This design was run with a modified .lib file in place of the original IHP SG13G2 PDK's. Gate delays, capacitances and power were changed (see the excerpt below), so these are not the results of the original IHP SG13G2. The PDK's .lef, .gds and wire RC files are unchanged.

File: src/rtl/display_pkg.sv
// rtl/display_pkg.sv - shared display constants for the hex scanner and decoder wrapper
package display_pkg;
  localparam int DEF_SLOT_CYCLES  = 50000;
  localparam int DEF_GUARD_CYCLES = 2;
  localparam int MAX_DIGITS       = 32;
  localparam logic [MAX_DIGITS-1:0] ANODE_OFF = '1;
endpackage

File: src/rtl/hex_display_scanner_slot_timer.sv
// rtl/hex_display_scanner_slot_timer.sv - per-digit slot counter with boundary and guard-end strobes
module slot_timer
  import display_pkg::*;
#(
  parameter int SLOT_CYCLES  = DEF_SLOT_CYCLES,
  parameter int GUARD_CYCLES = DEF_GUARD_CYCLES
) (
  input  logic clk,
  input  logic reset,
  output logic slot_tick,
  output logic guard_end
);
  localparam int CW = $clog2(SLOT_CYCLES);

  logic [CW-1:0] cnt;

  // Strobes mark the edge that takes the counter to 0 (boundary) or to GUARD_CYCLES,
  // so the registered anodes are low exactly while the counter reads >= GUARD_CYCLES.
  assign slot_tick = (cnt == CW'(SLOT_CYCLES - 1));
  assign guard_end = (cnt == CW'(GUARD_CYCLES - 1));

  always_ff @(posedge clk or posedge reset) begin
    if (reset) begin
      cnt <= '0;
    end else if (slot_tick) begin
      cnt <= '0;
    end else begin
      cnt <= cnt + CW'(1);
    end
  end
endmodule

File: src/rtl/hex_display_scanner.sv
// rtl/hex_display_scanner.sv - time-multiplexed hex digit scanner with blanking and guard interval
module hex_display_scanner
  import display_pkg::*;
#(
  parameter int NUM_DIGITS   = 4,
  parameter int SLOT_CYCLES  = DEF_SLOT_CYCLES,
  parameter int GUARD_CYCLES = DEF_GUARD_CYCLES
) (
  input  logic                    clk,
  input  logic                    reset,
  input  logic [4*NUM_DIGITS-1:0] value,
  input  logic                    load,
  input  logic                    blank_en,
  output logic [3:0]              nibble,
  output logic [NUM_DIGITS-1:0]   anode_n,
  output logic                    frame_done
);
  localparam int W  = 4 * NUM_DIGITS;
  localparam int IW = $clog2(NUM_DIGITS);
  localparam logic [NUM_DIGITS-1:0] OFF = ANODE_OFF[NUM_DIGITS-1:0];

  logic                  slot_tick;
  logic                  guard_end;
  logic [W-1:0]          shadow;
  logic [IW-1:0]         idx;
  logic [IW-1:0]         idx_next;
  logic                  lz;
  logic                  lz_next;
  logic                  blanked;
  logic [NUM_DIGITS-1:0] anode_on;

  slot_timer #(
    .SLOT_CYCLES (SLOT_CYCLES),
    .GUARD_CYCLES(GUARD_CYCLES)
  ) u_timer (
    .clk      (clk),
    .reset    (reset),
    .slot_tick(slot_tick),
    .guard_end(guard_end)
  );

  // lz is captured at the boundary from the same shadow snapshot as the nibble,
  // so a mid-slot load can never change what the current slot shows.
  always_comb begin
    idx_next = (idx == IW'(NUM_DIGITS - 1)) ? '0 : idx + IW'(1);
    lz_next  = ((shadow >> (4 * idx_next)) == '0);
    blanked  = blank_en && lz && (idx != '0);
    anode_on = ~(NUM_DIGITS'(1) << idx);
  end

  always_ff @(posedge clk or posedge reset) begin
    if (reset) begin
      shadow     <= '0;
      idx        <= '0;
      lz         <= 1'b0;
      nibble     <= '0;
      anode_n    <= OFF;
      frame_done <= 1'b0;
    end else begin
      if (load) begin
        shadow <= value;
      end
      frame_done <= slot_tick && (idx == IW'(NUM_DIGITS - 1));
      if (slot_tick) begin
        idx     <= idx_next;
        nibble  <= shadow[4*idx_next +: 4];
        anode_n <= OFF;
        lz      <= lz_next;
      end else if (guard_end && !blanked) begin
        anode_n <= anode_on;
      end
    end
  end
endmodule

File: config.mk
export PLATFORM = ihp-sg13g2
export DESIGN_NAME = hex_display_scanner
export DESIGN_NICKNAME = d
export VERILOG_FILES = /design/src/rtl/display_pkg.sv /design/src/rtl/hex_display_scanner_slot_timer.sv /design/src/rtl/hex_display_scanner.sv
export SDC_FILE = /design/constraint.sdc
export NUM_CORES = 1
export LEC_CHECK = 0
export ABC_AREA = 1
export BUFFER_PORTS_ARGS = -buffer_cell sg13g2_buf_2
export CAP_MARGIN = 20
export CORE_UTILIZATION = 57
export DETAILED_ROUTE_END_ITERATION = 10
export HOLD_SLACK_MARGIN = 0.1
export LIB_FILES = /design/modified/sg13g2_stdcell_typ_1p20V_25C.lib
export PLACE_DENSITY_LB_ADDON = 0.3
export SKIP_CTS_REPAIR_TIMING = 1
export SLEW_MARGIN = 0
export SYNTH_ARGS = -nofsm -noshare
export SYNTH_HDL_FRONTEND = slang
export SYNTH_HIERARCHICAL = 1
export SYNTH_SLANG_ARGS = --single-unit
File: constraint.sdc
create_clock -name clk -period 1.25 [get_ports clk]
set_input_delay 0.375 -clock clk [delete_from_list [all_inputs] [get_ports clk]]
set_output_delay 0.375 -clock clk [all_outputs]
set_load 0.005 [all_outputs]
File: ihp-sg13g2_excerpts/config.mk
# From ihp-sg13g2/config.mk (excerpt)
# A value set with ?= is a default, which the design's own settings replace.
export DONT_USE_CELLS += \
sg13g2_lgcp_1 \
sg13g2_sighold \
sg13g2_slgcp_1 \
sg13g2_dfrbp_2
export IO_PLACER_V ?= Metal2
export IO_PLACER_H ?= Metal3
export CORE_MARGIN ?= 17.5
export PLACE_DENSITY ?= 0.65
export MIN_ROUTING_LAYER    ?= Metal2
export MAX_ROUTING_LAYER    ?= Metal5
File: ihp-sg13g2_excerpts/tech.lef
# From ihp-sg13g2/lef/sg13g2_tech.lef (excerpt)
LAYER Metal1
  TYPE ROUTING ;
  DIRECTION HORIZONTAL ;
  PITCH 0.42 ;
  WIDTH 0.16 ;
END Metal1
LAYER Metal2
  TYPE ROUTING ;
  DIRECTION VERTICAL ;
  PITCH 0.48 ;
  WIDTH 0.20 ;
END Metal2
LAYER Metal3
  TYPE ROUTING ;
  DIRECTION HORIZONTAL ;
  PITCH 0.42 ;
  WIDTH 0.20 ;
END Metal3
LAYER Metal4
  TYPE ROUTING ;
  DIRECTION VERTICAL ;
  PITCH 0.48 ;
  WIDTH 0.20 ;
END Metal4
LAYER Metal5
  TYPE ROUTING ;
  DIRECTION HORIZONTAL ;
  PITCH 0.42 ;
  WIDTH 0.20 ;
END Metal5
# From ihp-sg13g2/lef/sg13g2_stdcell.lef (excerpt)
SITE CoreSite
  CLASS CORE ;
  SIZE 0.48 BY 3.78 ;
END CoreSite
File: ihp-sg13g2_excerpts/setRC.tcl
# From ihp-sg13g2/setRC.tcl (excerpt)
# kohm/um and pF/um, for estimates until the routed wires are extracted.
set_layer_rc -layer Metal2 -resistance 2.53519E-03 -capacitance 1.69121E-04
set_layer_rc -layer Metal3 -resistance 1.54329E-03 -capacitance 1.82832E-04
set_layer_rc -layer Metal4 -resistance 6.31424E-04 -capacitance 1.66454E-04
set_layer_rc -layer Metal5 -resistance 6.84051E-04 -capacitance 8.57431E-05
set_wire_rc -signal -resistance 2.07259E-03 -capacitance 1.73072E-04
set_wire_rc -clock -resistance 2.48603E-03 -capacitance 1.44812E-04
File: ihp-sg13g2_excerpts/modified/cells.lib
/* modified .lib (not the original values) */
/* An excerpt, not the whole library; the values are the modified ones that the flow read. Cells:
   for some kinds of gate, the type with the most total area after synthesis of run 1. Some cells of
   the worst setup path after layout of run 1 are included. Some of that path's arcs have their
   delay table, with only the index points near the path's slews and loads. Further tables are
   examples, with their first few index points only. Other cells, attributes and tables are omitted.
   */
/* /design/modified/sg13g2_stdcell_typ_1p20V_25C.lib (modified) */
library (sg13g2_stdcell_typ_1p20V_25C) {
  delay_model : table_lookup;
  capacitive_load_unit (1,pf);
  leakage_power_unit : "1pW";
  time_unit : "1ns";
  voltage_unit : "1V";
  input_threshold_pct_fall : 50;
  input_threshold_pct_rise : 50;
  nom_voltage : 1.2;
  output_threshold_pct_fall : 50;
  output_threshold_pct_rise : 50;
  slew_lower_threshold_pct_fall : 20;
  slew_lower_threshold_pct_rise : 20;
  slew_upper_threshold_pct_fall : 80;
  slew_upper_threshold_pct_rise : 80;
  power_lut_template (POWER_7x7ds1) {
    variable_1 : input_transition_time;
    variable_2 : total_output_net_capacitance;
  }
  lu_table_template (TIMING_DELAY_7x7ds1) {
    variable_1 : input_net_transition;
    variable_2 : total_output_net_capacitance;
  }
  power_lut_template (passive_POWER_7x1ds1) {
    variable_1 : input_transition_time;
  }
  cell (sg13g2_a21oi_1) {
    area : 9.072;
    cell_leakage_power : 72.1205;
    pin (Y) {
      direction : "output";
      function : "!((A1*A2)+B1)";
      max_capacitance : 0.3;
      timing () {
        related_pin : "A1";
        timing_sense : negative_unate;
        timing_type : combinational;
        cell_rise (TIMING_DELAY_7x7ds1) {
          index_1 ("0.0186, 0.0966, 0.174");
          index_2 ("0.001, 0.0234");
          values ( \
            "0.0384664, 0.146536", \
            "0.0595712, 0.173153", \
            "0.071124, 0.195531" \
          );
        }
      }
    }
    pin (A1) {
      direction : "input";
      capacitance : 0.00355643;
    }
    pin (A2) {
      direction : "input";
      capacitance : 0.0035984;
    }
    pin (B1) {
      direction : "input";
      capacitance : 0.00339638;
    }
  }
  cell (sg13g2_and3_1) {
    area : 12.7008;
    cell_leakage_power : 95.3303;
    pin (X) {
      direction : "output";
      function : "(A*B*C)";
      max_capacitance : 0.3;
    }
    pin (A) {
      direction : "input";
      capacitance : 0.00352465;
    }
    pin (B) {
      direction : "input";
      capacitance : 0.00349503;
    }
    pin (C) {
      direction : "input";
      capacitance : 0.00350625;
    }
  }
  cell (sg13g2_and3_2) {
    area : 12.7008;
    pin (X) {
      direction : "output";
      function : "(A*B*C)";
      max_capacitance : 0.6;
      timing () {
        related_pin : "C";
        timing_sense : positive_unate;
        timing_type : combinational;
        cell_rise (TIMING_DELAY_7x7ds1) {
          index_1 ("0.0186, 0.0966");
          index_2 ("0.001, 0.0468");
          values ( \
            "0.0762567, 0.130492", \
            "0.0945701, 0.148974" \
          );
        }
      }
    }
    pin (A) {
      direction : "input";
      capacitance : 0.0035507;
    }
    pin (B) {
      direction : "input";
      capacitance : 0.0035083;
    }
    pin (C) {
      direction : "input";
      capacitance : 0.0035137;
    }
  }
  cell (sg13g2_buf_8) {
    area : 23.5872;
    cell_leakage_power : 685.763;
    pin (X) {
      direction : "output";
      function : "A";
      max_capacitance : 2.4;
      timing () {
        related_pin : "A";
        timing_sense : positive_unate;
        timing_type : combinational;
        cell_rise (TIMING_DELAY_7x7ds1) {
          index_1 ("0.0186, 0.0966");
          index_2 ("0.001, 0.1872");
          values ( \
            "0.0374332, 0.0862364", \
            "0.0627646, 0.112356" \
          );
        }
      }
    }
    pin (A) {
      direction : "input";
      capacitance : 0.00959367;
    }
  }
  cell (sg13g2_dfrbpq_1) {
    area : 48.9888;
    cell_leakage_power : 336.941;
    pin (Q) {
      direction : "output";
      function : "IQ";
      max_capacitance : 0.3;
      timing () {
        related_pin : "CLK";
        timing_sense : non_unate;
        timing_type : rising_edge;
        cell_rise (TIMING_DELAY_7x7ds1) {
          index_1 ("0.0186, 0.0966");
          index_2 ("0.001, 0.0234");
          values ( \
            "0.128176, 0.181676", \
            "0.158984, 0.212956" \
          );
        }
      }
    }
    pin (CLK) {
      direction : "input";
      capacitance : 0.00373907;
      internal_power () {
        rise_power (passive_POWER_7x1ds1) {
          index_1 ("0.0186, 0.0966");
          values ( \
            "0.00916884, 0.00884821" \
          );
        }
      }
    }
    pin (D) {
      direction : "input";
      capacitance : 0.00191649;
    }
    pin (RESET_B) {
      direction : "input";
      capacitance : 0.00686699;
    }
    ff (IQ,IQN) {
      clear : "RESET_B'";
      clocked_on : "CLK";
      next_state : "D";
    }
  }
  cell (sg13g2_inv_1) {
    area : 5.4432;
    cell_leakage_power : 63.0032;
    pin (Y) {
      direction : "output";
      function : "!(A)";
      max_capacitance : 0.3;
      timing () {
        related_pin : "A";
        timing_sense : negative_unate;
        timing_type : combinational;
        cell_rise (TIMING_DELAY_7x7ds1) {
          index_1 ("0.0186, 0.0966, 0.174");
          index_2 ("0.001, 0.0234");
          values ( \
            "0.0178913, 0.0738603", \
            "0.0346551, 0.11082", \
            "0.0430296, 0.140096" \
          );
        }
      }
    }
    pin (A) {
      direction : "input";
      capacitance : 0.0031542;
    }
  }
  cell (sg13g2_mux2_1) {
    area : 18.144;
    cell_leakage_power : 118.243;
    pin (X) {
      direction : "output";
      function : "(!S*A0)+(S*A1)";
      max_capacitance : 0.3;
      timing () {
        related_pin : "A0";
        timing_sense : positive_unate;
        timing_type : combinational;
        cell_rise (TIMING_DELAY_7x7ds1) {
          index_1 ("0.0186, 0.0966, 0.174");
          index_2 ("0.001, 0.0234, 0.039");
          values ( \
            "0.0738744, 0.139909, 0.181417", \
            "0.107082, 0.173428, 0.215026", \
            "0.12968, 0.196861, 0.238592" \
          );
        }
      }
      internal_power () {
        related_pin : "S";
        rise_power (POWER_7x7ds1) {
          index_1 ("0.0186, 0.0966");
          index_2 ("0.001, 0.0234, 0.039");
          values ( \
            "0.00853216, 0.00888993, 0.00891578", \
            "0.0084463, 0.00878593, 0.00884082" \
          );
        }
      }
    }
    pin (A0) {
      direction : "input";
      capacitance : 0.00361472;
    }
    pin (A1) {
      direction : "input";
      capacitance : 0.00374999;
    }
    pin (S) {
      direction : "input";
      capacitance : 0.0065654;
    }
  }
  cell (sg13g2_nand2_1) {
    area : 7.2576;
    cell_leakage_power : 48.7474;
    pin (Y) {
      direction : "output";
      function : "!(A*B)";
      max_capacitance : 0.3;
    }
    pin (A) {
      direction : "input";
      capacitance : 0.00386715;
    }
    pin (B) {
      direction : "input";
      capacitance : 0.00399068;
    }
  }
  cell (sg13g2_nand2_2) {
    area : 10.8864;
    pin (Y) {
      direction : "output";
      function : "!(A*B)";
      max_capacitance : 0.6;
      timing () {
        related_pin : "A";
        timing_sense : negative_unate;
        timing_type : combinational;
        cell_fall (TIMING_DELAY_7x7ds1) {
          index_1 ("0.0186, 0.0966, 0.174, 0.3294");
          index_2 ("0.001, 0.0468");
          values ( \
            "0.0272038, 0.125917", \
            "0.0476909, 0.166487", \
            "0.0592502, 0.201726", \
            "0.0748088, 0.257169" \
          );
        }
      }
    }
    pin (A) {
      direction : "input";
      capacitance : 0.00749277;
    }
    pin (B) {
      direction : "input";
      capacitance : 0.00765559;
    }
  }
  cell (sg13g2_nor2_1) {
    area : 7.2576;
    cell_leakage_power : 50.5833;
    pin (Y) {
      direction : "output";
      function : "!(A+B)";
      max_capacitance : 0.3;
      internal_power () {
        related_pin : "B";
        rise_power (POWER_7x7ds1) {
          index_1 ("0.0186, 0.0966, 0.174");
          index_2 ("0.001, 0.0234, 0.039");
          values ( \
            "0.00156733, 0.00186049, 0.00186224", \
            "0.0015088, 0.00168276, 0.00170768", \
            "0.00161692, 0.00166724, 0.0016806" \
          );
        }
      }
    }
    pin (A) {
      direction : "input";
      capacitance : 0.00316231;
    }
    pin (B) {
      direction : "input";
      capacitance : 0.00303582;
    }
  }
  cell (sg13g2_nor2b_1) {
    area : 9.072;
    pin (Y) {
      direction : "output";
      function : "!(A+!B_N)";
      max_capacitance : 0.3;
      timing () {
        related_pin : "A";
        timing_sense : negative_unate;
        timing_type : combinational;
        cell_fall (TIMING_DELAY_7x7ds1) {
          index_1 ("0.0966, 0.174");
          index_2 ("0.001, 0.0234, 0.039");
          values ( \
            "0.0323094, 0.089841, 0.117962", \
            "0.040861, 0.115613, 0.14863" \
          );
        }
      }
    }
    pin (A) {
      direction : "input";
      capacitance : 0.00304042;
    }
    pin (B_N) {
      direction : "input";
      capacitance : 0.00235657;
    }
  }
  cell (sg13g2_nor3_1) {
    area : 9.072;
    pin (Y) {
      direction : "output";
      function : "!(A+B+C)";
      max_capacitance : 0.3;
      timing () {
        related_pin : "B";
        timing_sense : negative_unate;
        timing_type : combinational;
        cell_rise (TIMING_DELAY_7x7ds1) {
          index_1 ("0.0186, 0.0966, 0.174");
          index_2 ("0.001, 0.0234");
          values ( \
            "0.0534966, 0.202624", \
            "0.0723622, 0.22417", \
            "0.0843172, 0.24385" \
          );
        }
      }
    }
    pin (A) {
      direction : "input";
      capacitance : 0.00313142;
    }
    pin (B) {
      direction : "input";
      capacitance : 0.00314315;
    }
    pin (C) {
      direction : "input";
      capacitance : 0.00301471;
    }
  }
  cell (sg13g2_nor4_2) {
    area : 21.7728;
    pin (Y) {
      direction : "output";
      function : "!(A+B+C+D)";
      max_capacitance : 0.6;
      timing () {
        related_pin : "D";
        timing_sense : negative_unate;
        timing_type : combinational;
        cell_rise (TIMING_DELAY_7x7ds1) {
          index_1 ("0.0186, 0.0966");
          index_2 ("0.001, 0.0468, 0.078");
          values ( \
            "0.0466994, 0.254935, 0.393469", \
            "0.0649029, 0.274148, 0.413217" \
          );
        }
      }
    }
    pin (A) {
      direction : "input";
      capacitance : 0.00598924;
    }
    pin (B) {
      direction : "input";
      capacitance : 0.00594585;
    }
    pin (C) {
      direction : "input";
      capacitance : 0.00589894;
    }
    pin (D) {
      direction : "input";
      capacitance : 0.00575533;
    }
  }
  cell (sg13g2_o21ai_1) {
    area : 9.072;
    cell_leakage_power : 120.308;
    pin (Y) {
      direction : "output";
      function : "!((A1+A2)*B1)";
      max_capacitance : 0.3;
      timing () {
        related_pin : "A1";
        timing_sense : negative_unate;
        timing_type : combinational;
        cell_rise (TIMING_DELAY_7x7ds1) {
          index_1 ("0.0186, 0.0966");
          index_2 ("0.001, 0.0234");
          values ( \
            "0.051468, 0.172193", \
            "0.0734182, 0.197145" \
          );
        }
      }
    }
    pin (A1) {
      direction : "input";
      capacitance : 0.00414701;
    }
    pin (A2) {
      direction : "input";
      capacitance : 0.00410894;
    }
    pin (B1) {
      direction : "input";
      capacitance : 0.00394784;
    }
  }
  cell (sg13g2_xnor2_1) {
    area : 14.5152;
    cell_leakage_power : 173.343;
    pin (Y) {
      direction : "output";
      function : "!(A^B)";
      max_capacitance : 0.3;
      timing () {
        related_pin : "A";
        timing_sense : non_unate;
        timing_type : combinational;
        cell_rise (TIMING_DELAY_7x7ds1) {
          index_1 ("0.0186, 0.0966");
          index_2 ("0.001, 0.0234, 0.039");
          values ( \
            "0.0630995, 0.216241, 0.320563", \
            "0.0950478, 0.253556, 0.3583" \
          );
        }
      }
    }
    pin (A) {
      direction : "input";
      capacitance : 0.00579044;
    }
    pin (B) {
      direction : "input";
      capacitance : 0.00524096;
    }
  }
}
# results with the modified .lib
; Word-level counts from Yosys, hierarchy flattened
; Index checks and enable logic that the tools add are counted.
; Widths: inputs -> output; s select.
[totals]
regBits = 44
latch_bits = 0
ramBits = 0
romBits = 0
input_bits = 20
out_inout_bits = 9
elab_cells = 28
mem_count = 0
[classes]
add_sub_neg = 2
n_mul = 0
n_div = 0
magnitude_cmp = 0
n_eq_ne = 3
shift = 3
muxes = 4
bitwise = 1
reduce_logical = 8
[op_table]
columns = operator, count
row1 = $add 16x1->16 const B, 1
row2 = $eq 16x1->1 const B, 1
row3 = $eq 16x16->1 const B, 1
row4 = $logic_not 16->1, 1
row5 = $mux 16, 1
row6 = $shiftx 16x5->4, 1
row7 = $shr 16x4->16, 1
row8 = $mux 4, 2
row9 = $logic_and 1x1->1, 4
row10 = $not 4->4, 1
row11 = $reduce_bool 2->1, 2
row12 = $shl 1x2->4 const A, 1
row13 = $add 2x1->2 const B, 1
row14 = $eq 2x2->1 const B, 1
row15 = $mux 2, 1
row16 = $logic_not 1->1, 1

; Logic depth before layout (Yosys ltp)
; Gate-level depths: netlist of run 1.
[logic_depth]
depth_word = 6
depth_mapped = 10
depth_no_buf = 10

; Modules after synthesis
; The synthesis of run 1 kept the hierarchy.
[modules_own_cells]
columns = module, instances, cells_each, area_each_um2, seq_area_each_um2
row1 = hex_display_scanner, 1, 155, 2594.5, 1371.7
row2 = slot_timer, 1, 78, 1375.3, 783.8

; Worst setup path after synthesis of run 1
; Ideal clock, no wire load.
[synth_timing]
path_kind = reg-to-reg
from = reg u_timer.cnt[1]
to = reg u_timer.cnt[15]
setup_ps = 102
arrival_time_ps = 951
required_time_ps = 1148
path_slack_ps = 197
stages_incl_launch_ff = 10
path_buffers = 0
synth_period_minus_slack_ps = 1053
cell_sequence = dfrbpq_1 and3_2 nand2_2 nor4_2 nand2_2 nor4_2 nand2_2 nor4_2 nor2b_1 nor3_1
[synth_via]
elab_chain_cells = 2
elab_cells_between_ends = 3
cone_classes = add/sub (1) / eq/ne (1) / mux (1)
[synth_rtl]
columns = element, line_no
row1 = start: declaration, hex_display_scanner_slot_timer.sv:15  ; logic [CW-1:0] cnt;
row2 = start signal: assignment, hex_display_scanner_slot_timer.sv:28  ; cnt <= cnt + CW'(1);
row3 = $add 16x1->16 / $eq 16x16->1 (equally long branches), "hex_display_scanner_slot_timer.sv:28, hex_display_scanner_slot_timer.sv:19"
row4 = $mux 16 *, hex_display_scanner_slot_timer.sv:25  ; end else if (slot_tick) begin
; Every way passes the cells marked *; elsewhere a longest branch is shown, timed or not.
; A chain may end at the register's enable or synchronous reset.

; Final worst setup path of run 1
; Ends and elaborated chain as after synthesis.

; Cells and area after synthesis of run 1, for the excerpt's cell types
[synth_cells_by_type]
columns = cell, count, total_area_um2
row1 = dfrbpq_1, 44, 2155.5
row2 = nor2_1, 45, 326.6
row3 = mux2_1, 13, 235.9
row4 = inv_1, 32, 174.2
row5 = nor3_1, 12, 108.9
row6 = a21oi_1, 10, 90.7
row7 = and3_1, 7, 88.9
row8 = xnor2_1, 6, 87.1
row9 = nand2_1, 9, 65.3
row10 = nor4_2, 3, 65.3
row11 = nand2_2, 5, 54.4
row12 = o21ai_1, 5, 45.4
row13 = buf_8, 1, 23.6
row14 = nor2b_1, 2, 18.1
row15 = and3_2, 1, 12.7
row16 = other types (15), 38, 417.2
row17 = all cells, 233, 3969.8

; Cell delays on the worst setup path of the routed design of run 1
; Extracted parasitics: loads include the wires, and delays are computed at the effective capacitance, not at the whole load.
[layout_path_start]
path_kind = reg-to-reg
launch_clk_at_ns = 0.1459
[layout_path_arcs]
columns = cell, arc, edges, wire_delay_in_ns, in_slew_ns, fanout, output_load_pF, cell_delay_ns
row1 = dfrbpq_1, CLK -> Q, rise -> rise, 0.0000, 0.0331, 4, 0.0194, 0.1778
row2 = and3_2, C -> X, rise -> rise, 0.0001, 0.0707, 3, 0.0168, 0.1072
row3 = nand2_2, A -> Y, rise -> fall, 0.0002, 0.0358, 3, 0.0146, 0.0623
row4 = nor4_2, D -> Y, fall -> rise, 0.0002, 0.0557, 2, 0.0118, 0.1046
row5 = nand2_2, A -> Y, rise -> fall, 0.0001, 0.1175, 3, 0.0140, 0.0864
row6 = nor4_2, D -> Y, fall -> rise, 0.0001, 0.0656, 4, 0.0265, 0.1739
row7 = nand2_2, A -> Y, rise -> fall, 0.0003, 0.2041, 2, 0.0144, 0.1063
row8 = nor4_2, D -> Y, fall -> rise, 0.0001, 0.0797, 2, 0.0092, 0.0982
row9 = nor2b_1, A -> Y, rise -> fall, 0.0000, 0.1044, 1, 0.0038, 0.0406
row10 = nor3_1, B -> Y, fall -> rise, 0.0000, 0.0262, 1, 0.0026, 0.0657
[layout_path_end]
arrival_time_ns = 1.1700
required_time_ns = 1.2955
path_slack_ns = 0.1255

# results with the modified .lib
==> results.txt, run 1 <==
In this run, CTS created clock tree buffers numbering 9. After detailed placement, the total cell area comes to around 4300 µm². In this run the number of cells on the critical path is 9. The run finished with clean final reports. The net count of the finished layout is slightly above 300. The critical path start-end classification is reg2reg. The arrival time at the worst endpoint is between 1 and 1.5 ns. The total routing usage reported by global routing is between 5 and 6%. The upper clock frequency limit is just under 900 MHz. The worst slew margin relative to its limit came out at around 92%.

The root cell of the clock tree is sg13g2_buf_4. The parity-gate share of the synthesized area counting xor and xnor cells came out at about 2.6%. The wire length of the first global-routing pass came out at about 9.6 mm.

The total number of placement rows came out at 21. The final setup violation count came out at 0. After clock tree synthesis, the clock-pin slew on the worst setup and hold paths is 0.03 ns. In this run the most critical hold path is launched from u_timer/cnt[10]. Setup repair after global routing left no endpoint under its margin. The worst setup path is captured at a flip-flop. The worst setup path is launched from a flip-flop.

The post-route fraction of the period consumed by the critical path came out at 89.96%. The cell area after layout came out at roughly 4500 µm². In this run the critical register-to-register path is launched from u_timer/cnt[1]. The logic depth of the worst register-to-register path came out at 9. The final count of pins violating max slew is 0. In this design, the largest share of critical-path delay is due to simple AND/OR/NAND/NOR gates. The maximum level of the CTS H-tree is 3. The number of sinks handled by clock tree synthesis is 44. The hold-critical path endpoint is u_timer/cnt[10].

Between clock sinks in the finished design, the worst skew comes to between 0.003 and 0.004 ns. The max-fanout violation count came out at 0. Before antenna repair, the detailed router went through 4 iterations. The detailed-route via count came out at around 1.6k.

The sum of routed wire length over all layers is 5.691 mm. The largest voltage drop on the vdd net came out at 8374 µV. The die is 118.5 µm wide. Cells fill about two thirds of the core in the end. The setup TNS came out at 0 ns. The total count of hold-check failures in the final report is 0. The core region area came out at roughly 6600 µm².

Traced cell by cell, the critical path runs through and3_2, nand2_2, nor4_2, nand2_2, nor4_2, nand2_2, nor4_2, nor2b_1, nor3_1. The residual overflow from global routing came out at 0. Sorting the synthesized cells by area gives the leading types as sg13g2_dfrbpq_1 (54%), sg13g2_nor2_1 (8.2%), sg13g2_mux2_1 (5.9%). The average via count per standard cell came out at ~5.5. For this floorplan the total number of well-tap instances is 0.

The average cell area after synthesis came out at ~17 µm². The area of the mapped netlist is 3970 µm². The post-synthesis sequential element count came out at 44. The estimated wirelength of the detail-placed design came out at approximately 4.6 mm. The max-capacitance violation count is 0.

The number of diodes came out at 0. Summed over all cells, the static leakage comes to approximately 0.14 µW. The cell type with the largest total area after synthesis is sg13g2_dfrbpq_1. By area, the combinational part of the netlist is dominated by simple AND/OR/NAND/NOR gates.

The initial detailed-routing violation count came out at 35. The post-detailed-route DRC marker count is 0. For this run, the slowest stage of the critical path takes around 0.18 ns. The area added between synthesis and finish is 13.21%. The flop-to-flop setup slack is ~0.13 ns. In this run the worst setup path begins at u_timer/cnt[1].

For this configuration, the core starts out at a cell density of about three fifths. The number of buffers and inverters on the critical path is 0. No sink is reached through more buffers than the 2 on the longest clock path. The proportion of synthesized chip area in sequential cells is 54.30%. The number of global-route vias before repair is 1738. In this run the vertical extent of the chip is about 120 µm. The synthesized design devotes to its leading area cell type a little over half of total area. Once detail routing completed, the nets flagged for antenna violations numbered 0. Dividing total power by cell area gives a power density of between 500 and 600 nW/µm². The placer's final routability congestion estimate is 0.4757.

The total placed cells including tap cells came out at ~270. The path class of the tightest hold or removal check is reg2reg. The area of the die came out at between 10000 and 15000 µm². The portion of netlist area occupied by mux cells is 6.444%. At the worst endpoint, the required time is 1.30 ns.

The dominant register cell in the synthesized netlist is sg13g2_dfrbpq_1. The post-layout instance count excluding filler cells is approximately 290. Summing the areas of all compound-gate instances in the mapped netlist gives ~4.6% of the synthesized area.

The synthesized-area fraction occupied by and/or/nand/nor cells is between 20% and 30%. The post-synthesis cell count is between 200 and 250. 29 I/O pins were placed.

The number of buffers added on ports came out at 28. In the synthesized netlist, the cells that appear most often are sg13g2_nor2_1 (45), sg13g2_dfrbpq_1 (44), sg13g2_inv_1 (32), sg13g2_mux2_1 (13), sg13g2_nor3_1 (12). The wire length per cell after detailed routing came out at a little under 20 µm. The cell with the most instances after synthesis is sg13g2_nor2_1. Entering global routing, the biggest net connects 9 pins.

TritonCTS built the clock tree. The number of antenna violations at the first check in global routing came to 0. The final critical-path required period came out at approximately 1.1 ns. The distinct cell type count of the synthesized netlist is 30.

Fill cells in the final layout number roughly 340. Cells with a size suffix above 1 make up 24.04% of the layout. The transition time at the pin with the least slew margin came out at about 0.2 ns. The post-synthesis net count is between 200 and 300. The highest net fanout along the worst path is 4. The number of warnings issued by yosys came out at 4. At the later pin of the worst-skew pair, clock insertion delay measures roughly 0.15 ns.

For this design, the slowest cell found on the critical path is sg13g2_dfrbpq_1. The depth of the worst hold-timing path came out at 2. The worst register-to-register path ends at u_timer/cnt[15].
-- worst min-delay path: cells and delay by family, from the launching register on --
kind	cells	cell delay (ns)
simple gates	2	0.06
flops	1	0.15
-- per-stage QoR --
| step | power, µW | hold WS, ns | setup WS [ns] |
|---|---|---|---|
| 2_1_floorplan | 1723 | 0.2219 | 0.1536 |
| 3_3_place_gp | 1766 | 0.2310 | 0.1972 |
| 3_5_place_dp | 1770 | 0.2335 | 0.1333 |
| 4_1_cts | 2387 | 0.2415 | 0.1199 |
| 5_1_grt | 2457 | 0.2655 | 0.01723 |
| 6_report | 2372 | 0.2396 | 0.1255 |
-- layout make-up --
cell class,count,area [µm²],share of cell area [%]
Sequential cell,44,2156,47.96
Clock buffer,13,188.7,4.199
Timing Repair Buffer,45,381.0,8.478
Multi-Input combinational cell,149,1555,34.60
Inverter,36,214.1,4.764
-- state kept, by name, indices dropped and copies added, names as in the netlist --
| register | flops |
|---|---|
| shadow | 16 |
| anode_n | 4 |
| lz | 1 |
| nibble | 4 |
| u_timer/cnt | 16 |
| frame_done | 1 |
| idx | 2 |
-- cell families (layout without fill, tap and decap cells) --
kind of cell | Yosys count | count (layout)
AND/OR/NAND/NOR | 109 | 109
XOR/XNOR | 7 | 7
multiplexers | 14 | 14
flip-flops | 44 | 44
AO/OA/AOI/OAI | 19 | 19
buffers and inverters | 40 | 94
-- where the power goes --
| group | switching, µW | internal (µW) |
|---|---|---|
| clock network | 359 | 259 |
| registers | 24.8 | 1600 |
| logic | 73.9 | 52.0 |
-- how the worst max path moves through the flow --
stage,end,slack [ns]
finish,u_timer/cnt[15],0.13
global route,u_timer/cnt[15],0.02
CTS,u_timer/cnt[15],0.12
detailed placement,u_timer/cnt[15],0.13
global placement,u_timer/cnt[15],0.20
floorplan,anode_n[0],0.15
-- cells in the final DEF (no fill, tap or decap), types with 2 or more instances in the layout --
master / count
sg13g2_nand4_1: 2
sg13g2_nor3_1: 12
sg13g2_nor3_2: 2
sg13g2_a22oi_1: 3
sg13g2_buf_2: 30
sg13g2_xnor2_1: 6
sg13g2_nor4_1: 3
sg13g2_o21ai_1: 5
sg13g2_buf_4: 13
sg13g2_nand2_2: 5
sg13g2_inv_2: 3
sg13g2_nor2_1: 45
sg13g2_nand2_1: 9
sg13g2_nor2b_1: 2
sg13g2_buf_1: 15
sg13g2_and2_1: 6
sg13g2_nor2_2: 9
sg13g2_inv_1: 32
sg13g2_and3_1: 7
sg13g2_nor4_2: 3
sg13g2_dfrbpq_1: 44
sg13g2_a21oi_1: 10
sg13g2_mux2_1: 13
-- per-layer routing --
layer   track usage (%)  routed length (µm)  vias up
Metal4                0                  49        0
Metal5                0                   0        -
Metal3            10.60                2755        6
Metal1                -                   -      890
Metal2            13.69                2886      670
(Power assumes the default switching activity.)
==> inputs of run 2 (changes only) <==
--- a/config.mk
+++ b/config.mk
@@ -5,10 +5,10 @@
 export SDC_FILE = /design/constraint.sdc
 export NUM_CORES = 1
 export LEC_CHECK = 0
-export ABC_AREA = 1
+export ABC_AREA = 0
 export BUFFER_PORTS_ARGS = -buffer_cell sg13g2_buf_2
 export CAP_MARGIN = 20
-export CORE_UTILIZATION = 57
+export CORE_UTILIZATION = 56
 export DETAILED_ROUTE_END_ITERATION = 10
 export HOLD_SLACK_MARGIN = 0.1
 export LIB_FILES = /design/modified/sg13g2_stdcell_typ_1p20V_25C.lib
# results with the modified .lib
==> run 2 against run 1 <==
Effect of this change:
- setup slack worse by 0.011 ns
- critical path depth is 2 lower
- sequential share of layout area up 3.2 points
- routed wire length up 4.4%
- power fell by 0.45%
- first-iteration DRC count rose by 140%
- fmax shrank 0.98%
- final area shrank 6.3%
- clock-buffer cell count stayed put
- core utilization fell by 2.8 points
- combinational power fell by 13%
- hold slack improved by 0.013 ns
==> results.txt, run 2 <==
IR analysis of the VDD net gives a maximum drop of approximately 4200 µV. For this block, the via count after detailed routing is about 1.4k. Ranked by instance count, the synthesized netlist is headed by sg13g2_dfrbpq_1 (44), sg13g2_mux2_1 (20), sg13g2_nand2_1 (12), sg13g2_xnor2_1 (12), sg13g2_nor2_1 (11). The power density normalized to cell area is between 500 and 600 nW/µm².

The arrival time at the worst endpoint is roughly 1.2 ns. The flop-to-flop setup slack came out at approximately 0.11 ns. Entering global routing, the biggest net connects 9 pins. The max-fanout violation count is 0. The average cell area after synthesis is around 23 µm².

The number of global-route vias before repair is ~1.5k. The estimated wirelength of the detail-placed design is around 4.8 mm. The total number of placement rows is 21. The I/O pin total is 29. The logic depth of the worst register-to-register path came out at 7. The transition time at the pin with the least slew margin is 0.2319 ns. In this run the worst hold path is classified as reg2reg. The post-synthesis cell count came out at ~160. The largest registers in the layout are shadow (16), u_timer/cnt (16). The launching element of the worst setup path is u_timer/cnt[11].

The filler cells instantiated in the layout total a little under 300. The worst setup path is captured at a flip-flop. The placed instance area came out at 4015 µm². Final hold analysis gives a worst-case slack of roughly 0.25 ns. From bottom edge to top edge, the die measures roughly 120 µm. The clock passes through at most 2 buffers. The total count of hold-check failures in the final report is 0. The core region is between 6000 and 7000 µm². The worst setup path is launched from a flip-flop. Using the TritonRoute via totals, the vias-per-cell ratio works out to 6.415.

The delay of the slowest critical-path stage is roughly 0.19 ns. The post-route fraction of the period consumed by the critical path is around 91%. The number of warnings issued by yosys is 4. The post-synthesis net count came out at between 150 and 200. Static timing analysis puts the maximum clock frequency at about 900 MHz. Along the worst path, the maximum fanout reaches 6.

The placer's final routability congestion estimate is 0.5207. Of the post-synthesis cell area, the dominant cell type holds about three fifths. After detailed routing, the average wire length per cell comes to approximately 27 µm. In the final design database the tool counted between 200 and 250 nets. The sum of routed wire length over all layers came out at between 5 and 6 mm.

After layout, the minimum clock period comes to 1.136 ns. By instance count, the cell type seen most on the critical path is sg13g2_nor4_1. The latest clock arrival within the worst-skew pair is 0.15 ns. The worst reg2reg path startpoint is u_timer/cnt[11]. The data required time of the critical path is between 1 and 1.5 ns. The cell with the largest stage delay on the worst path is sg13g2_dfrbpq_1.

The critical path goes through nor4_1, nand2_1, or4_2, nor4_1, buf_1, nand4_1, a21oi_1. The final setup violation count is 0. The antenna violation net count after detailed routing came out at 0. The number of buffers created by CTS came out at 9. The dominant register cell in the synthesized netlist is sg13g2_dfrbpq_1.

The critical path is of the reg2reg type. The distinct cell type count of the synthesized netlist came out at 28. The layout cell share with drive strength beyond 1 is between 20% and 30%. The area of the die came out at around 14000 µm².

Summing the sequential cell areas from Yosys gives about three fifths of the chip area. The tap cell instance count came out at 0. The post-synthesis sequential element count is 44. Setup repair after global routing left no endpoint under its margin. The setup TNS came out at 0 ns. The number of antenna violations at the first check in global routing is 0.

From synthesis to final layout, the design area changed by 13.55%. The cell type with the largest total area after synthesis is sg13g2_dfrbpq_1. The least setup slack across all paths after layout came out at between 0.1 and 0.15 ns. The leading cell type in the layout, fill and taps excluded is sg13g2_dfrbpq_1. The initial standard-cell utilization of the core is 57.59%. The total routing usage reported by global routing is under 10%.

The number of buffers added on ports is 28. Prior to clock tree synthesis, the placed netlist has a worst setup slack of between 0.09 and 0.1 ns. The library cells used most frequently in the layout, excluding fill and tap cells, are sg13g2_dfrbpq_1 (44), sg13g2_buf_2 (30), sg13g2_mux2_1 (20).

The detailed-router iteration count before antenna repair came out at 4. The width of the die is between 100 and 150 µm. Ranked by total cell area, the synthesized netlist is headed by sg13g2_dfrbpq_1 (58%), sg13g2_mux2_1 (9.8%), sg13g2_xnor2_1 (4.7%). Summed over all layers, the global routing overflow is 0. Max-cap violations in this run came to 0. Between clock sinks in the finished design, the worst skew comes to ~0.0027 ns. The final count of pins violating max slew is 0.

TritonCTS built the clock tree. After the first detailed-routing iteration, the DRC count stood at 83. By instance count, the leading cell after synthesis is sg13g2_dfrbpq_1. The area of the mapped netlist came out at about 3700 µm². The first global-routing pass estimated between 9 and 10 mm of wire. The run finished with clean final reports. The most critical setup path has its endpoint at anode_n[2]. The number of diodes came out at 0.

The finished cells cover 4211 µm². Measured against its own limit, the worst slew margin works out to about nine tenths. In this run the critical register-to-register path is captured at anode_n[2]. Clock-pin slew was measured on the worst setup and hold paths at 0.03 ns.

The root cell of the clock tree is sg13g2_buf_4. The maximum level of the CTS H-tree is 3. The clock net in this run drives a total of 44 sinks. In this run the static leakage power is between 0.15 and 0.2 µW. In the routed design, unresolved DRC markers number 0.
## run 2: cell types whose count changed after synthesis, moves of 7 or more
cell / before / now
sg13g2_a21oi_1: 10 / 2
sg13g2_inv_1: 32 / 10
sg13g2_mux2_1: 13 / 20
sg13g2_nor2_1: 45 / 11
sg13g2_nor2_2: 9 / 0
sg13g2_nor3_1: 12 / 3
## run 2: kinds of logic after synthesis
group / count (synthesis) / synth area share, %
AND/OR/NAND/NOR: 53 / 13.99
flip-flops: 44 / 58.12
multiplexers: 25 / 14.43
XOR/XNOR: 17 / 6.654
buffers and inverters: 16 / 4.550
AO/OA/AOI/OAI: 8 / 2.248
## run 2: worst max-delay path, delay by kind of cell, from the launching register on
| kind | cells | cell delay, ns |
|---|---|---|
| flip-flops | 1 | 0.19 |
| buffers and inverters | 1 | 0.10 |
| AND/OR/NAND/NOR | 5 | 0.64 |
| AO/OA/AOI/OAI | 1 | 0.10 |
## run 2: area by class of cell
cell class	count	area [µm²]	area share, %
timing repair buffer	47	428.2	10.17
inverter	10	54.43	1.293
clock buffer	13	188.7	4.481
multi-input combinational	103	1384	32.87
sequential	44	2156	51.18
## run 2: routing by layer
metal   GRT usage (%)  vias up  wire length, µm
Metal2          17.96      639             3260
Metal3          9.415       33             2519
Metal4              0        0              165
Metal5              0        -                0
Metal1              -      720                -
## run 2: per-stage QoR
step | instances | power [µW] | util (%)
floorplan | 163 | 1708 | -
global placement | 203 | 1750 | 62.36
detailed placement | 203 | 1757 | 62.36
CTS | 216 | 2380 | 65.29
global route | 217 | 2446 | 65.40
finish | 217 | 2361 | 65.40
## run 2: worst min path at each step
stage	endpoint	depth (start not counted)	slack, ns	startpoint
after floorplan	anode_n[0]	2	0.23	anode_n[0]
after global placement	anode_n[0]	2	0.24	anode_n[0]
after detailed placement	lz	2	0.25	lz
after CTS	lz	2	0.25	lz
after global routing	anode_n[3]	2	0.27	anode_n[3]
final	anode_n[3]	2	0.25	anode_n[3]
## run 2: where the power goes
part	switching (µW)	total, µW	internal (µW)
Sequential	27.6	1630	1600
Clock	361	621	259
Combinational	53.2	109	55.9
==> inputs of run 3 (changes only) <==
--- a/config.mk
+++ b/config.mk
@@ -8,6 +8,7 @@
 export ABC_AREA = 0
 export BUFFER_PORTS_ARGS = -buffer_cell sg13g2_buf_2
 export CAP_MARGIN = 20
+export CORE_MARGIN = 20
 export CORE_UTILIZATION = 56
 export DETAILED_ROUTE_END_ITERATION = 10
 export HOLD_SLACK_MARGIN = 0.1
@@ -17,5 +18,4 @@
 export SLEW_MARGIN = 0
 export SYNTH_ARGS = -nofsm -noshare
 export SYNTH_HDL_FRONTEND = slang
-export SYNTH_HIERARCHICAL = 1
 export SYNTH_SLANG_ARGS = --single-unit
# results with the modified .lib
==> run 3 against run 2 <==
Effect of this change:
- clock skew is 0.0017 ns higher
- global-route usage fell by 0.73 points
- register-to-register slack better by 0.02 ns
- via count fell by 9.1%
- non-clock buffer count shrank 2
- fmax rose by 2.1%
- clock-buffer cell count unchanged
- critical path depth is 1 lower
- sequential share of layout area is 1.3 points higher
==> results.txt, run 3 <==
The leakage power is ~0.13 µW. Of the available clock period, the critical path in the final layout requires between 80% and 90%. The area added between synthesis and finish came out at 14.92%.

The worst slew margin relative to its limit came out at 89.46%. The root cell of the clock tree is sg13g2_buf_4. After synthesis, the netlist uses 21 different library cells. The critical path is of the reg2reg type.

The flow ran to the end, and the final reports show no timing, DRC or antenna violations. Entering global routing, the biggest net connects 9 pins. The number of nets handed over by synthesis was roughly 180. In this run the core area contains 20 standard-cell rows.

The total routing usage reported by global routing came out at 5.822%. STA classifies the critical path startpoint as a flip-flop. For this run, the number of Yosys warnings is 1. In the layout the commonest cells are sg13g2_dfrbpq_1 (44), sg13g2_buf_2 (31), sg13g2_mux2_1 (22). At the pin with the least slew margin, the transition time is ~0.26 ns. The core region area is approximately 6000 µm².

The residual overflow from global routing came out at 0. The max-fanout violation count came out at 0. The path class of the tightest hold or removal check is reg2reg.

The cell area that synthesis handed to floorplanning was roughly 3600 µm². Routability-driven placement finished with a final weighted congestion of 0.5152. By area the synthesized netlist is led by sg13g2_dfrbpq_1 (60%), sg13g2_mux2_1 (11%), sg13g2_mux4_1 (4.3%). The total length of routed Metal3 wires came out at 2.099 mm.

The average cell area after synthesis is 22.08 µm². The number of antenna violations at the first check in global routing is 0. The wire length the detailed router placed on Metal2 is between 3 and 4 mm. The CTS tree is built. The most used flip-flop cell after synthesis is sg13g2_dfrbpq_1. The I/O pin total is 29. The antenna violation net count after detailed routing came out at 0. By count the netlist is led by sg13g2_dfrbpq_1 (44), sg13g2_mux2_1 (22), sg13g2_nand2_1 (12), sg13g2_nor2_1 (12), sg13g2_xnor2_1 (10). The post-detailed-route DRC marker count is 0. The total count of hold-check failures in the final report is 0. The number of buffers and inverters on the critical path is 1. The capturing element of the worst setup path is u_timer.cnt[15].

The worst reg2reg path startpoint is u_timer.cnt[0]. The final count of pins violating max slew came out at 0. The die is 119.9 µm wide.

The post-synthesis sequential element count came out at 44. The upper clock frequency limit came out at between 800 and 900 MHz. The final setup violation count is 0. The Metal4 layer wire length in the routed design is approximately 140 µm.

The number of sinks handled by clock tree synthesis is between 40 and 50. The area of the die came out at ~14000 µm². The number of global-route vias before repair is about 1.4k. Sequential cells were found to cover between 60% and 70% of the synthesized design area.

The cell with the most instances after synthesis is sg13g2_dfrbpq_1. The estimated wirelength of the detail-placed design is 4.269 mm. The initial detailed-routing violation count came out at slightly below 80. The number of fillers in the final layout is approximately 270.

The critical path starts at u_timer.cnt[0]. The net count of the finished layout is around 230. In this design, the critical path's most frequently occurring cell is sg13g2_nand4_1. The number of buffers added on ports came out at 28. The largest single stage delay on the critical path is 0.21 ns. The worst register-to-register path ends at u_timer.cnt[15]. The largest registers in the layout are shadow (16), u_timer.cnt (16). The final critical-path required period is between 1 and 1.5 ns.

The clock transition at the registers of the reported paths is approximately 0.03 ns. The largest total area in the synthesized netlist belongs to sg13g2_dfrbpq_1. The number of buffers created by CTS came out at 9. The flop-to-flop setup slack is ~0.14 ns. The maximum level of the CTS H-tree came out at 3. The chip height is 119.9 µm. The initial standard-cell utilization of the core is 59.37%.

The highest net fanout along the worst path is 6. For this design the ratio of total power to cell area is about 570 nW/µm². The setup TNS is 0 ns. The final layout contains routed wiring with a total length of 5.447 mm. The largest voltage drop on the vdd net is roughly 3200 µV. The post-synthesis cell count came out at approximately 160. The data required time of the critical path is between 1 and 1.5 ns. After detailed routing, the average wire length per cell comes to roughly 25 µm. The worst setup path is captured at a flip-flop. The total power came out at 2358 µW. The maximum count of clock buffers along a single path came out at 2.

Leaving out fill and tap cells, the most frequent cell in the layout is sg13g2_dfrbpq_1. The number of cells on the critical path came out at 6. The max-capacitance violation count is 0. The share of the synthesized area in the top cell type came out at between 60% and 70%.

Broken down by cell family, the worst path's largest delay share belongs to simple AND/OR/NAND/NOR gates. The layout cell share with drive strength beyond 1 came out at ~22%. The arrival time at the worst endpoint came out at 1.17 ns. The latest clock arrival within the worst-skew pair came out at ~0.15 ns.

The worst register-to-register path has a depth of 6. The cell with the largest stage delay on the worst path is sg13g2_dfrbpq_1. The average via count per standard cell came out at between 5 and 6. The first global-routing pass estimated approximately 9.0 mm of wire.

Between clock sinks in the finished design, the worst skew comes to roughly 0.0044 ns. The first detailed-routing pass took 4 iterations. Setup repair after global routing left no endpoint under its margin.

The tap cell instance count came out at 0. 0 antenna diodes ended up in the layout. The signal on the critical path passes through nand4_1, buf_1, nor3_2, nand4_1, nor2_1, mux2_1.

The detailed-route via count came out at roughly 1.3k.
-- run 3: cell count changes after synthesis, moves of 2 or more --
cell | previous run | this run
sg13g2_nor4_2 | 3 | 0
sg13g2_a22oi_1 | 2 | 0
sg13g2_buf_1 | 1 | 4
sg13g2_nand4_1 | 7 | 4
sg13g2_nand3_1 | 4 | 7
sg13g2_a21o_1 | 2 | 0
sg13g2_buf_4 | 2 | 0
sg13g2_xnor2_1 | 12 | 10
sg13g2_mux2_1 | 20 | 22
sg13g2_nand2b_1 | 1 | 5
-- run 3: metrics by stage --
step / instances / setup slack (ns) / instance area, µm² / util, % / hold WS [ns]
after floorplan: 162 / 0.1935 / 3578 / - / 0.2307
after global placement: 201 / 0.1858 / 3921 / 65.09 / 0.2484
after detailed placement: 201 / 0.1577 / 3921 / 65.09 / 0.2529
after CTS: 214 / 0.1483 / 4110 / 68.22 / 0.2614
after global routing: 214 / 0.03570 / 4110 / 68.22 / 0.2841
final: 214 / 0.1374 / 4110 / 68.22 / 0.2632
-- run 3: cell type report --
class                      instances  area, µm²  share of cell area, %
clock buffer                      13      188.7                  4.592
inverter                           9      50.80                  1.236
multi-input combinational        103       1325                  32.23
sequential                        44       2156                  52.45
timing repair buffer              45      390.1                  9.492
-- run 3: power breakdown --
group / total [µW] / internal, µW / switching, µW
Combinational: 102 / 52.7 / 49.4
Clock: 623 / 259 / 364
Sequential: 1630 / 1600 / 28.8
-- run 3: layer usage --
metal   part of all wire (%)  track usage [%]
Metal5                     0                0
Metal4                   2.6           0.2354
Metal3                    39            7.915
Metal2                    59            16.27
-- run 3: how the worst min path moves through the flow --
| stage | from | end | slack (ns) | cells past startpoint |
|---|---|---|---|---|
| CTS | lz | lz | 0.26 | 2 |
| global route | lz | lz | 0.28 | 2 |
| finish | lz | lz | 0.26 | 2 |
| floorplan | lz | lz | 0.23 | 2 |
| global placement | anode_n[0] | anode_n[0] | 0.25 | 2 |
| detailed placement | lz | lz | 0.25 | 2 |
-- run 3: worst reg2reg max path, delay by kind of cell (launching register included) --
kind	cells	stage delay, ns
AND/OR/NAND/NOR	4	0.57
flip-flops	1	0.21
multiplexers	1	0.16
buffers and inverters	1	0.09
-- run 3: cells by family (layout without fill, tap and decap cells) --
family | count (synthesis) | after routing | share of synthesized area, %
DFF | 44 | 44 | 60.27
AOI/OAI and AO/OA | 6 | 6 | 1.522
buffers and inverters | 15 | 67 | 2.689
xor gates and xnor gates | 16 | 16 | 6.494
muxes | 26 | 26 | 15.42
and+or+nand+nor | 55 | 55 | 13.60
